==> config.mk <==
export PLATFORM = ihp-sg13g2
export DESIGN_NAME = qspi_fill_arbiter
export DESIGN_NICKNAME = d
export VERILOG_FILES = /design/src/rtl/qspi_fill_arbiter.sv
export SDC_FILE = /design/constraint.sdc
export NUM_CORES = 1
export LEC_CHECK = 0
export ABC_CLOCK_PERIOD_IN_PS = 1800
export BUFFER_PORTS_ARGS = -buffer_cell sg13g2_buf_2
export CAP_MARGIN = 20
export CELL_PAD_IN_SITES_DETAIL_PLACEMENT = 1
export CELL_PAD_IN_SITES_GLOBAL_PLACEMENT = 2
export CORE_ASPECT_RATIO = 0.75
export CORE_MARGIN = 25
export CORE_UTILIZATION = 31
export CTS_CLUSTER_SIZE = 4
export DETAILED_ROUTE_END_ITERATION = 7
export MAX_ROUTING_LAYER = Metal4
export PLACE_DENSITY_LB_ADDON = 0.15
export RECOVER_POWER = 100
export SLEW_MARGIN = 5
export SYNTH_ARGS = -nofsm -noshare
export SYNTH_HDL_FRONTEND = slang
export SYNTH_SLANG_ARGS = --single-unit
==> constraint.sdc <==
create_clock -name HCLK -period 1.8 [get_ports HCLK]
set_clock_uncertainty 0.15 [all_clocks]
set_input_delay 0.09 -clock HCLK [delete_from_list [all_inputs] [get_ports HCLK]]
set_output_delay 0.09 -clock HCLK [all_outputs]
set_load 0.05 [all_outputs]
==> src/rtl/qspi_fill_arbiter.sv <==
// rtl/qspi_fill_arbiter.sv - round-robin arbiter sharing one QSPI line reader between two fill requesters
// Same-line ties merge into one read; a watchdog turns a missing fr_done into an all-zero err completion.
module qspi_fill_arbiter #(
  parameter int LINE_SIZE = 128,
  parameter int TIMEOUT   = 1023
) (
  input  logic                 HCLK,
  input  logic                 HRESETn,
  input  logic                 req0,
  input  logic                 req1,
  input  logic [23:0]          addr0,
  input  logic [23:0]          addr1,
  output logic                 ack0,
  output logic                 ack1,
  output logic                 err,
  output logic [LINE_SIZE-1:0] line,
  output logic                 busy,
  output logic [1:0]           owner,
  output logic                 fr_rd,
  output logic [23:0]          fr_addr,
  input  logic                 fr_done,
  input  logic [LINE_SIZE-1:0] fr_line
);

  localparam int          OFS        = $clog2(LINE_SIZE / 8);
  localparam logic [23:0] ALIGN_MASK = ~((24'd1 << OFS) - 24'd1);
  localparam logic [15:0] TO16       = 16'(TIMEOUT);

  typedef enum logic [1:0] {IDLE, ISSUE, WAIT, ACK} state_t;

  state_t                state_q, state_d;
  logic                  last_q, last_d;
  logic [1:0]            owner_q, owner_d;
  logic [23:0]           fr_addr_q, fr_addr_d;
  logic [LINE_SIZE-1:0]  line_q, line_d;
  logic                  errf_q, errf_d;
  logic [15:0]           cnt_q, cnt_d;
  logic [15:0]           cnt_inc;
  logic                  win1;
  logic                  same_line;

  assign cnt_inc   = (cnt_q == 16'hFFFF) ? cnt_q : cnt_q + 16'd1;
  assign same_line = (addr0 & ALIGN_MASK) == (addr1 & ALIGN_MASK);

  always_ff @(posedge HCLK or negedge HRESETn) begin
    if (!HRESETn) begin
      state_q   <= IDLE;
      last_q    <= 1'b1;
      owner_q   <= 2'b00;
      fr_addr_q <= 24'd0;
      line_q    <= '0;
      errf_q    <= 1'b0;
      cnt_q     <= 16'd0;
    end else begin
      state_q   <= state_d;
      last_q    <= last_d;
      owner_q   <= owner_d;
      fr_addr_q <= fr_addr_d;
      line_q    <= line_d;
      errf_q    <= errf_d;
      cnt_q     <= cnt_d;
    end
  end

  always_comb begin
    state_d   = state_q;
    last_d    = last_q;
    owner_d   = owner_q;
    fr_addr_d = fr_addr_q;
    line_d    = line_q;
    errf_d    = errf_q;
    cnt_d     = cnt_q;
    win1      = 1'b0;
    case (state_q)
      IDLE: begin
        if (req0 || req1) begin
          // On a tie the requester granted last yields.
          win1      = req1 && (!req0 || !last_q);
          owner_d   = win1 ? 2'b10 : 2'b01;
          if (req0 && req1 && same_line) owner_d = 2'b11;
          fr_addr_d = (win1 ? addr1 : addr0) & ALIGN_MASK;
          last_d    = win1;
          state_d   = ISSUE;
        end
      end
      ISSUE: begin
        cnt_d   = 16'd0;
        state_d = WAIT;
      end
      WAIT: begin
        if (fr_done) begin
          line_d  = fr_line;
          state_d = ACK;
        end else if (cnt_inc >= TO16) begin
          line_d  = '0;
          errf_d  = 1'b1;
          state_d = ACK;
        end else begin
          cnt_d = cnt_inc;
        end
      end
      ACK: begin
        errf_d  = 1'b0;
        owner_d = 2'b00;
        state_d = IDLE;
      end
      default: state_d = IDLE;
    endcase
  end

  assign fr_rd   = (state_q == ISSUE);
  assign busy    = (state_q != IDLE);
  assign ack0    = (state_q == ACK) && owner_q[0];
  assign ack1    = (state_q == ACK) && owner_q[1];
  assign err     = (state_q == ACK) && errf_q;
  assign owner   = owner_q;
  assign fr_addr = fr_addr_q;
  assign line    = line_q;

endmodule

Word-level counts from Yosys, hierarchy flattened
Index checks and enable logic that the tools add are counted.
{"block": "word_totals", "ff_bits": 170, "inputBits": 181}
{"block": "op_classes", "add_sub_neg": 1, "order_cmp": 1, "n_eq_ne": 10, "n_mux": 18, "reduce_logical": 22}
{"cell": "128-bit two-way mux", "n": 2}
{"cell": "16-bit two-way mux", "n": 3}
{"cell": "16-bit one-hot mux with 2 select lines", "n": 1}
{"cell": "24-bit two-way mux", "n": 1}
{"cell": "20-bit == test", "n": 1}
{"cell": "16-bit by 1-bit adder with 16-bit output, second input constant", "n": 1}
{"cell": "16-bit == test, second input constant", "n": 1}
{"cell": "16-bit by 10-bit >= comparator with 1-bit output, second input constant", "n": 1}
{"cell": "2-bit two-way mux", "n": 6}
{"cell": "2-bit nonzero test", "n": 5}
{"cell": "2-bit inequality test, second input constant", "n": 4}
{"cell": "2-bit one-hot mux with 4 select lines", "n": 1}
{"cell": "2-bit AND reduction", "n": 4}
{"cell": "1-bit logical AND", "n": 6}
{"cell": "3-bit AND reduction", "n": 2}
{"cell": "2-bit == test, second input constant", "n": 2}
{"cell": "2-bit one-hot mux with 2 select lines", "n": 1}
{"cell": "3-bit inequality test, second input constant", "n": 1}
{"cell": "2-bit by 1-bit == test with 1-bit output, second input constant", "n": 1}
{"cell": "1-bit zero test", "n": 2}
{"cell": "2-bit zero test", "n": 1}
{"cell": "1-bit logical OR", "n": 2}
{"cell": "1-bit two-way mux", "n": 2}
{"cell": "1-bit one-hot mux with 2 select lines", "n": 1}

Logic depth before layout (Yosys ltp)
Gate-level depths: netlist (run 1).
{"block": "logic_depth", "ltp_word": 7, "mapped_depth": 10, "ltp_nobuf": 5}

Least setup slack after synthesis (run 1)
Ideal clock, no wire load.
{"block": "synth_path", "path_kind": "reg2reg", "start": "register cnt_q[2]", "end": "register line_q[0], in the netlist line[0]", "arrival_ns": 1.082, "slack_ns": 0.449, "stages_incl_launch_ff": 11, "path_buffers": 5, "cell_sequence": "dfrbpq_1 > buf_8 > nand4_1 > buf_4 > nor3_2 > o21ai_1 > buf_4 > buf_16 > buf_16 > a22oi_1 > inv_1"}
{"block": "synth_via", "elab_chain_cells": 5, "word_cells_on_any_way": 6}
{"element": "from (decl)", "line_no": "37", "source": "logic [15:0] cnt_q, cnt_d;"}
{"element": "from (signal assigned)", "line_no": "61", "source": "cnt_q <= cnt_d;"}
{"element": "16-bit by 1-bit adder with 16-bit output or 16-bit == test (tied branches)", "line_no": "42", "source": "assign cnt_inc = (cnt_q == 16'hFFFF) ? cnt_q : cnt_q + 16'd1;"}
{"element": "16-bit two-way mux (*)", "line_no": "42"}
{"element": "16-bit by 10-bit >= comparator with 1-bit output (*)", "line_no": "94", "source": "end else if (cnt_inc >= TO16) begin"}
{"element": "2-bit nonzero test (no line) (*)"}
{"element": "2-bit AND reduction (no line) (*)"}
{"element": "to (signal assigned)", "line_no": "59", "source": "line_q <= line_d;"}
{"element": "to (decl)", "line_no": "35", "source": "logic [LINE_SIZE-1:0] line_q, line_d;"}
Every way passes the cells marked *; elsewhere a longest branch is shown, timed or not.
A chain may end at the register's enable or synchronous reset.

Worst setup path after layout (run 1)
{"block": "layout_path", "start": "register state_q[1]", "end": "register fr_addr_q[19], in the netlist fr_addr[19]"}
{"block": "layout_via", "elab_chain_cells": 2}
{"element": "from (decl)", "line_no": "31", "source": "state_t state_q, state_d;"}
{"element": "from (signal assigned)", "line_no": "55", "source": "state_q <= state_d;"}
{"element": "2-bit zero test", "line_no": "74", "source": "case (state_q)"}
{"element": "2-bit AND reduction (no line)"}
{"element": "to (signal assigned)", "line_no": "58", "source": "fr_addr_q <= fr_addr_d;"}
{"element": "to (decl)", "line_no": "34", "source": "logic [23:0] fr_addr_q, fr_addr_d;"}
No other way between the ends.

==> results.toml, run 1 <==
[timing]
rsz0062_at_grt = "no"
tns_ns = 0
slew_viol_final = 0
max_freq_mhz = 590.7
tightest_slew_ns = 0.2971
min_period_over_period_pct = 94.05
period_minus_slack_ns = 1.693
fanout_violations = 1
slew_headroom_pct = 88.15
setup_viol = 0
hold_viol_final = 2
hold_slack_ns = -0.05044

[min_path]
hold_class = "in -> reg"

[synth]
yosys-top-cells-area = "dfrbpq_1 (63%), a22oi_1 (12%), inv_1 (5.6%), buf_16 (3.8%), nand2_1 (3.1%)"
ys_ff_latch = 170
synth-main-ff-cell = "dfrbpq_1"
ys_types = 31
syn_inst = 675
synth_largest_area_cell = "dfrbpq_1"
netlist_area_um2 = 13220
post_synth.cell_area_avg_um2 = 19.58
yosysMostFrequentCell = "dfrbpq_1"
synth_top_area_share_pct = 63.03
synth_commonest_cells = "dfrbpq_1 (170), a22oi_1 (152), inv_1 (136), nand2_1 (56), buf_2 (18)"
yosysSeqAreaShare_pct = 63.03
ys_warn_count = 1

[detailed_routing]
first_iter_violations = 321
vias = 7175
avgViaCountPerCell = 5.536
drt-total-wl_um = 44360
wl_per_cell_um = 34.23
first_pass_iters = 4
drtAntennaViolNets = 0
drcViolationCount = 0

[placed_design]
port_buffers = 327
dp.cells = 1054
dpl.hpwl_um = 33600
place_congestion = 0.7335

[clock_network]
htree_levels = 5
cts.sink_count = 170
path_clk_slew_ns = 0.03
cts_buffers = 49
cts_tree = "built"
clkLatencyLatePin_ns = 0.37
clockRootBuffer = "buf_8"
cts_buffer_depth = 3

[global_routing]
grtUsageTotal_pct = 11.99
grt_pass1_wl_um = 64340
grt_max_degree = 17
grt_pass1_vias = 8097
antenna_found_initial = 0
grt-ovfl-total = 0

[power_and_ir_drop]
p_leak_nw = 1359
pwr_density_cell_nw_per_um2 = 873.4
fin_total_pwr_mw = 17.79
vdd_drop_max_uv = 13600

[critical_path]
cp_max_fo = 8
slowest_delay_ns = 0.40
worst_path_max_delay_cell = "dlygate4sd3_1"
crit_path_end_kind = "flop"
arrival_ns = 1.79
worst-path-buf-inv = 2
critical_path.startpoint_type = "flop"
cp_cell_sequence = "nor2_2 > and3_1 > buf_1 > a22oi_1 > dlygate4sd3_1 > nand2_1"
path_class = "reg -> reg"
required_ns = 1.90
cp_top_family = "buffers and inverters"

[die]
die-area_um2 = 66000
rows = 46
tapcell.inserted = 0
fp.dieW_um = 288.4
boundaryPins = 340
die_height_um = 228.8
core-area_um2 = 41310
initial_core_util_pct = 31.99

[final_layout]
stdcell_count = 1296
drive_gt1_share_pct = 18.60
fin_nets = 1469
diodes = 0
area.growth.synth_to_final_pct = 54.08

[flow_run]
maxCapViolCount = 0

[outcome]
violations = "negative hold slack, max-fanout violations"
outcome = "complete, but fails checks"
-- worst paths after layout --
check,endpoint,slack (ns),cells past startpoint,startpoint
min reg2reg,fr_addr[20],0.13,2,fr_addr[20]
min in group asynchronous,fr_addr[21],0.28,2,HRESETn
max reg2reg,fr_addr[19],0.11,6,state_q[1]
max in group asynchronous,line[78],0.46,5,HRESETn
max,fr_addr[19],0.11,6,state_q[1]
min,owner[1],-0.05,6,addr0[23]
-- tightest hold or removal path, cell delays in order --
cell,delay [ns]
buf_2,0.06
xnor2_1,0.07
nand4_1,0.06
nor2_1,0.05
nand4_1,0.06
nand2_1,0.05
-- layout by cell type, fill, tap and decap left out, drive strengths merged, types with 4 or more instances in the layout --
| cell | count |
|---|---|
| nand2 | 56 |
| nand4 | 9 |
| nor3 | 7 |
| nor2 | 12 |
| tielo | 4 |
| a21oi | 9 |
| buf | 478 |
| o21ai | 12 |
| and2 | 10 |
| nor4 | 8 |
| dfrbpq | 170 |
| dlygate4sd3 | 181 |
| xor2 | 11 |
| xnor2 | 9 |
| a22oi | 152 |
| inv | 146 |
| nand3 | 5 |
-- per-stage QoR --
stage	setup WS [ns]	cell area (µm²)	utilization [%]
2_1_floorplan	0.4493	13240	-
6_report	0.1072	20370	49.30
3_5_place_dp	0.1823	16140	39.08
4_1_cts	0.01676	20660	50.00
5_1_grt	0.0006209	20370	49.30
3_3_place_gp	0.1987	16140	39.08
-- cells by family after synthesis --
group | after synthesis | synth area share, %
and+or+nand+nor | 120 | 7.896
AOI/OAI and AO/OA | 177 | 14.35
buffers and inverters | 187 | 12.47
other | 1 | 0.05493
DFF | 170 | 63.03
xor gates and xnor gates | 20 | 2.197
-- flip-flops by register name, summed over array words and instances (netlist names) --
signal	cells
line	128
fr_addr	20
cnt_q	16
owner	2
state_q	2
errf_q	1
last_q	1
-- metal layers --
layer	GRT usage, %	vias to the layer above	wire length [µm]
Metal5	-	-	0
Metal4	0.06548	0	549
Metal3	13.42	72	18940
Metal2	22.08	3444	24870
Metal1	-	3659	-
-- what timing repair did --
item / in CTS / in global routing
setup endpoints to repair: 0 / 15
gates resized for setup: 0 / 6
endpoints found under the hold margin: 163 / 1
hold buffers: 181 / 1
setup buffers: 0 / 2
-- cell type report --
| cell class | count | area [µm²] |
|---|---|---|
| clock buffer | 49 | 1504 |
| clock inverter | 10 | 54.43 |
| fill | 2767 | 20950 |
| inverter | 136 | 740.3 |
| multi-input combinational | 317 | 3248 |
| sequential | 170 | 8330 |
| tie | 4 | 29.03 |
| timing repair buffer | 610 | 6461 |
-- power by group --
group,switching (mW),internal [mW],total [mW]
Combinational,4.43,1.59,6.02
Sequential,0.548,7.32,7.86
Clock,1.25,2.65,3.91
(Power assumes the default switching activity.)
==> run 2: changes to the inputs <==
ABC_AREA = 1   (was unset)
==> run 2 against run 1 <==
  * The flow finishes with violations (negative hold slack, max-fanout violations, negative setup slack)
  * Critical path depth is 15 higher
  * Sequential share of layout area is 3.9 points lower
  * Flip-flop and latch count stayed put
  * Wire length grew 7.5%
  * Largest cell class unchanged
==> results.toml, run 2 <==
[outcome]
outcome = "complete, but fails checks"
violations = "negative hold slack, max-fanout violations, negative setup slack"

[detailed_routing]
drtAntennaViolNets = 0
vias = 7973
drt-total-wl_um = 47670
avgViaCountPerCell = 5.187
first_pass_iters = 4
wl_per_cell_um = 31.01
metal3_length_um = 21200
metal2_length_um = 25480
first_iter_violations = 310
dr_wl_metal4_um = 979
drcViolationCount = 0

[placed_design]
dp.cells = 1275
place_congestion = 0.7360
port_buffers = 327
dpl.hpwl_um = 36250

[final_layout]
diodes = 0
final_cell_mix = "buf_1 (272), buf_2 (185), inv_1 (183), dlygate4sd3_1 (177), nand2_1 (170)"
register_area_um2 = 8332
fin_nets = 1710
multiInputGateArea_um2 = 4026
finish.utilization_pct = 50.50
stdcell_count = 1537
drive_gt1_share_pct = 18.93
area.growth.synth_to_final_pct = 59.36
n_fill_cell = 3103
mostFrequentLayoutCell = "buf_1"
largest_reg_flops = 128

[power_and_ir_drop]
p_sw_mw = 6.607
p_clk_share_pct = 20.9
p_leak_nw = 1422
seq_power_share_pct = 42.3
p_sw_share_pct = 35.21
fin_total_pwr_mw = 18.77
power_frac_comb_pct = 36.8
pwr_density_cell_nw_per_um2 = 833.3
p_int_mw = 12.16
vdd_drop_max_uv = 13110

[global_routing]
grt_pass1_wl_um = 68950
grtUsageTotal_pct = 12.29
grt-ovfl-total = 0
grt_pass1_vias = 8955
grt_max_degree = 17
antenna_found_initial = 0

[synth]
synth_comb_area_leader = "simple AND/OR/NAND/NOR gates"
synth_commonest_cells = "inv_1 (175), nand2_1 (174), dfrbpq_1 (170), o21ai_1 (158), nor2_1 (28)"
synth_largest_area_cell = "dfrbpq_1"
post_synth.cell_area_avg_um2 = 16.66
synth_xor_area_share_pct = 1.541
yosysMostFrequentCell = "inv_1"
yosysSeqAreaShare_pct = 58.94
syn_inst = 848
synth_top_area_share_pct = 58.94
ys_types = 23
yosys.area_share.simple_pct = 14.50
synth-main-ff-cell = "dfrbpq_1"
netlist_area_um2 = 14130
ys_ff_latch = 170
synth_mux_area_share_pct = 0
yosys-top-cells-area = "dfrbpq_1 (59%), o21ai_1 (10%), nand2_1 (8.9%), inv_1 (6.7%), buf_16 (4.2%)"
ys_warn_count = 1
synth-compound-area-share_pct = 12.22

[clock_network]
cts_tree = "built"
cts_buffers = 49
clkLatencyLatePin_ns = 0.37
cts_buffer_depth = 3
clockRootBuffer = "buf_8"
path_clk_slew_ns = 0.03
cts.sink_count = 170
ctsHoldBuffers = 177
htree_levels = 5

[critical_path]
cp_cell_sequence = "nand2_2 > nor3_2 > buf_1 > buf_1 > buf_1 > buf_1 > buf_1 > buf_1 > buf_1 > nand2_1 > nor2_1 > xnor2_1 > o21ai_1 > nand3_1 > nor2_2 > nor3_2 > nor2_2 > buf_8 > buf_1 > buf_8 > o21ai_1"
required_ns = 1.90
arrival_ns = 2.36
path_class = "reg -> reg"
slowest_delay_ns = 0.19
cp_common_cell = "buf_1"
critical_path.startpoint_type = "flop"
worst_path_max_delay_cell = "dfrbpq_2"
worst-path-buf-inv = 10
cp_top_family = "buffers and inverters"
cp_max_fo = 8
crit_path_end_kind = "flop"

[timing]
min_period_over_period_pct = 125.6
max_freq_mhz = 442.4
hold_viol_final = 3
slew_headroom_pct = 87.71
setup_ws_ns = -0.4605
slew_viol_final = 0
tightest_slew_ns = 0.3082
period_minus_slack_ns = 2.260
setup_viol = 145
fanout_violations = 1
rsz0062_at_grt = "yes"
hold_slack_ns = -0.05966
tns_ns = -59.30

[die]
boundaryPins = 340
initial_core_util_pct = 31.69
core-area_um2 = 44590
rows = 48
fp.dieW_um = 296.5
die_height_um = 234.9
tapcell.inserted = 0
die-area_um2 = 69650

[flow_run]
maxCapViolCount = 0

[min_path]
hold_class = "in -> reg"
run 2: changes by cell type in the layout (fill, tap and decap cells not counted), moves of 10 or more:
cell / delta
o21ai_1: +146
a22oi_1: -131
nand2_1: +115
nand3_1: +21
buf_16: +12
buf_1: +29
and2_1: -10
inv_1: +37
buf_8: +17
xor2_1: -11
nor2_1: +14
run 2: worst min-delay path, stage by stage:
cell,delay [ns]
buf_2,0.07
nor3_2,0.05
buf_1,0.11
nand3_1,0.06
nand2_1,0.05
run 2: layer usage:
layer	part of all wire, %	GRT usage (%)	vias to the layer above
Metal1	-	-	4162
Metal2	53	21.60	3720
Metal3	44	14.39	91
Metal4	2.1	0.2726	0
Metal5	0	-	-
run 2: per-stage QoR:
step           hold slack [ns]  instance area [µm²]  setup slack (ns)
6_report              -0.05966                22520           -0.4605
5_1_grt               -0.08179                22520           -0.6810
4_1_cts               -0.08936                22600           -0.4380
3_5_place_dp            0.1104                17690           -0.4697
2_1_floorplan          0.03701                14160           -0.4529
3_3_place_gp            0.1062                17690           -0.3132
run 2: timing repair:
item                       in CTS  in global routing
resized for setup              31                 33
pin swaps                      10                 17
hold endpoints to repair      161                  5
setup endpoints to repair     145                146
setup buffers                  18                 14
run 2: area by class of cell:
class                           count  area share (%)
Multi-Input combinational cell    459           17.88
Tie cell                            4          0.1289
Timing Repair Buffer              670           33.82
Clock buffer                       49           6.680
Clock inverter                     10          0.2417
Sequential cell                   170           37.00
Inverter                          175           4.246
run 2: worst paths after layout:
check                              start    endpoint  slack [ns]  cells after the start
worst max-delay path            cnt_q[0]    line[41]       -0.46                     21
worst min-delay path             fr_done    cnt_q[4]       -0.06                      5
worst max register to register  cnt_q[0]    line[41]       -0.46                     21
worst min register to register  line[16]    line[16]        0.14                      2
max in group asynchronous        HRESETn   line[101]        0.40                      5
min in group asynchronous        HRESETn  fr_addr[9]        0.29                      2
run 2: power by group through the flow:
stage	combinational (mW)	sequential, mW	clock [mW]
final	6.90	7.94	3.93
after floorplan	1.86	10.4	0
after detailed placement	6.66	7.99	0
after CTS	7.17	7.97	3.99
after global placement	6.61	7.99	0
after global routing	7.39	8.08	4.16
run 2: logic make-up after synthesis:
group | count (synthesis)
simple gates | 259
flops | 170
xor+xnor | 15
other cells | 1
buf+inv | 218
compound gates | 185
==> run 3: changes to the inputs <==
ABC_CLOCK_PERIOD_IN_PS = 2050   (was 1800)
CELL_PAD_IN_SITES_DETAIL_PLACEMENT = 0   (was 1)
CELL_PAD_IN_SITES_GLOBAL_PLACEMENT = 1   (was 2)
CORE_UTILIZATION = 34   (was 31)
SKIP_CTS_REPAIR_TIMING = 1   (was unset)
clock period = 2.05 ns   (was 1.8 ns; I/O delays follow)
==> run 3 against run 2 <==
  * Die area decreased by 7.2%
  * The flow still finishes with violations (negative hold slack, max-fanout violations, negative setup slack)
  * Setup slack improved by 0.29 ns
  * Critical path depth decreased by 3
  * Fmax increased by 1.7%
  * Utilization increased by 4.3 points
==> results.toml, run 3 (synthesis results as in run 2) <==
[critical_path]
cp_cell_sequence = "inv_1 > nor3_2 > nand4_1 > buf_2 > nor3_2 > nand4_1 > nor3_2 > nand3_1 > buf_4 > o21ai_1 > nand3_1 > nor2_2 > nor3_2 > nor2_2 > buf_8 > buf_8 > buf_8 > o21ai_1"
cp_common_cell = "nor3_2"
worst-path-buf-inv = 6
critical_path.startpoint_type = "flop"
reg2regPathDepth = 18
cp.depth = 18
slowest_delay_ns = 0.18
required_ns = 2.15
arrival_ns = 2.32
cp_top_family = "simple AND/OR/NAND/NOR gates"
worst_path_max_delay_cell = "dfrbpq_1"
path_class = "reg -> reg"
cp_max_fo = 8
crit_path_end_kind = "flop"

[power_and_ir_drop]
fin_total_pwr_mw = 16.78
p_sw_mw = 5.712
p_sw_share_pct = 34.04
seq_power_share_pct = 41.5
pwr_density_cell_nw_per_um2 = 749.7
power_frac_comb_pct = 38.0
p_leak_nw = 1349
vdd_drop_max_uv = 11380
p_int_mw = 11.07
p_clk_share_pct = 20.5

[detailed_routing]
avgViaCountPerCell = 5.073
wl_per_cell_um = 28.18
first_pass_iters = 4
vias = 7650
drtAntennaViolNets = 0
drt-total-wl_um = 42490
drcViolationCount = 0
first_iter_violations = 282

[timing]
setup_ws_ns = -0.1722
slew_viol_final = 0
tightest_slew_ns = 0.3627
rsz0062_at_grt = "yes"
max_freq_mhz = 450.0
tns_ns = -16.90
min_period_over_period_pct = 108.4
slew_headroom_pct = 85.53
hold_slack_ns = -0.03367
period_minus_slack_ns = 2.222
setup_viol = 143
fanout_violations = 1
hold_viol_final = 3

[clock_network]
cts.sink_count = 170
cts_tree = "built"
cts_buffer_depth = 3
clkLatencyLatePin_ns = 0.37
cts_buffers = 49
htree_levels = 5
clockRootBuffer = "buf_8"
path_clk_slew_ns = 0.03

[die]
tapcell.inserted = 0
die_height_um = 226.6
core-area_um2 = 40810
boundaryPins = 340
fp.dieW_um = 285.4
die-area_um2 = 64660
initial_core_util_pct = 34.62
rows = 46

[global_routing]
grt_pass1_vias = 7775
grt_max_degree = 17
grtUsageTotal_pct = 11.15
grt_pass1_wl_um = 57840
antenna_found_initial = 0
grt-ovfl-total = 0

[final_layout]
n_fill_cell = 2264
largest_reg_flops = 128
fin_nets = 1681
area.growth.synth_to_final_pct = 58.42
stdcell_count = 1508
mostFrequentLayoutCell = "buf_2"
drive_gt1_share_pct = 26.99
diodes = 0
final_cell_mix = "buf_2 (317), inv_1 (185), dlygate4sd3_1 (178), nand2_1 (172), dfrbpq_1 (169)"

[placed_design]
port_buffers = 327
dpl.hpwl_um = 33380
dp.cells = 1261
place_congestion = 0.7586
dp_slack_ns = -0.1809

[flow_run]
maxCapViolCount = 0

[min_path]
whs_path_depth = 6
hold_class = "in -> reg"

[outcome]
violations = "negative hold slack, max-fanout violations, negative setup slack"
outcome = "complete, but fails checks"
-- run 3: cell types whose count changed in the layout (fill, tap and decap cells not counted), sizes merged --
cell,before,now
buf,542,512
dlygate4sd3,177,178
-- run 3: worst paths after layout --
kind | start | endpoint | slack (ns)
setup reg to reg | cnt_q[2] | line[58] | -0.17
setup / recovery | cnt_q[2] | line[58] | -0.17
min in group asynchronous | HRESETn | owner[1] | 0.26
hold reg to reg | line[38] | line[38] | 0.14
max in group asynchronous | HRESETn | line[67] | 0.67
hold / removal | addr1[23] | owner[0] | -0.03
-- run 3: power by group through the flow --
stage	sequential (mW)	clock [mW]	combinational, mW
2_1_floorplan	9.15	0	1.64
3_3_place_gp	6.99	0	5.77
3_5_place_dp	6.98	0	5.80
4_1_cts	6.97	3.49	5.78
5_1_grt	7.09	3.66	6.81
6_report	6.97	3.44	6.37
-- run 3: stage by stage --
step / util [%] / cell area, µm²
after floorplan: - / 14160
final: 54.85 / 22390
after detailed placement: 43.14 / 17610
after global routing: 54.85 / 22390
after CTS: 46.95 / 19160
after global placement: 43.14 / 17610
-- run 3: metal layers --
| layer | track usage (%) | vias to the layer above | routed length (µm) |
|---|---|---|---|
| Metal1 | - | 4096 | - |
| Metal2 | 17.74 | 3480 | 21850 |
| Metal3 | 14.76 | 74 | 20140 |
| Metal4 | 0 | 0 | 506 |
| Metal5 | - | - | 0 |
-- run 3: cell type report --
type	instances	area, µm²	share of cell area, %
Tie cell	4	29.03	0.1297
Sequential cell	170	8330	37.21
Clock buffer	49	1504	6.719
Inverter	175	952.6	4.255
Multi-Input combinational cell	459	4008	17.90
Timing Repair Buffer	641	7508	33.54
Clock inverter	10	54.43	0.2432
-- run 3: worst min-delay path, delay by kind of cell --
family / cells / cell delay (ns)
XOR/XNOR: 1 / 0.07
AND/OR/NAND/NOR: 4 / 0.21
buffers and inverters: 1 / 0.06
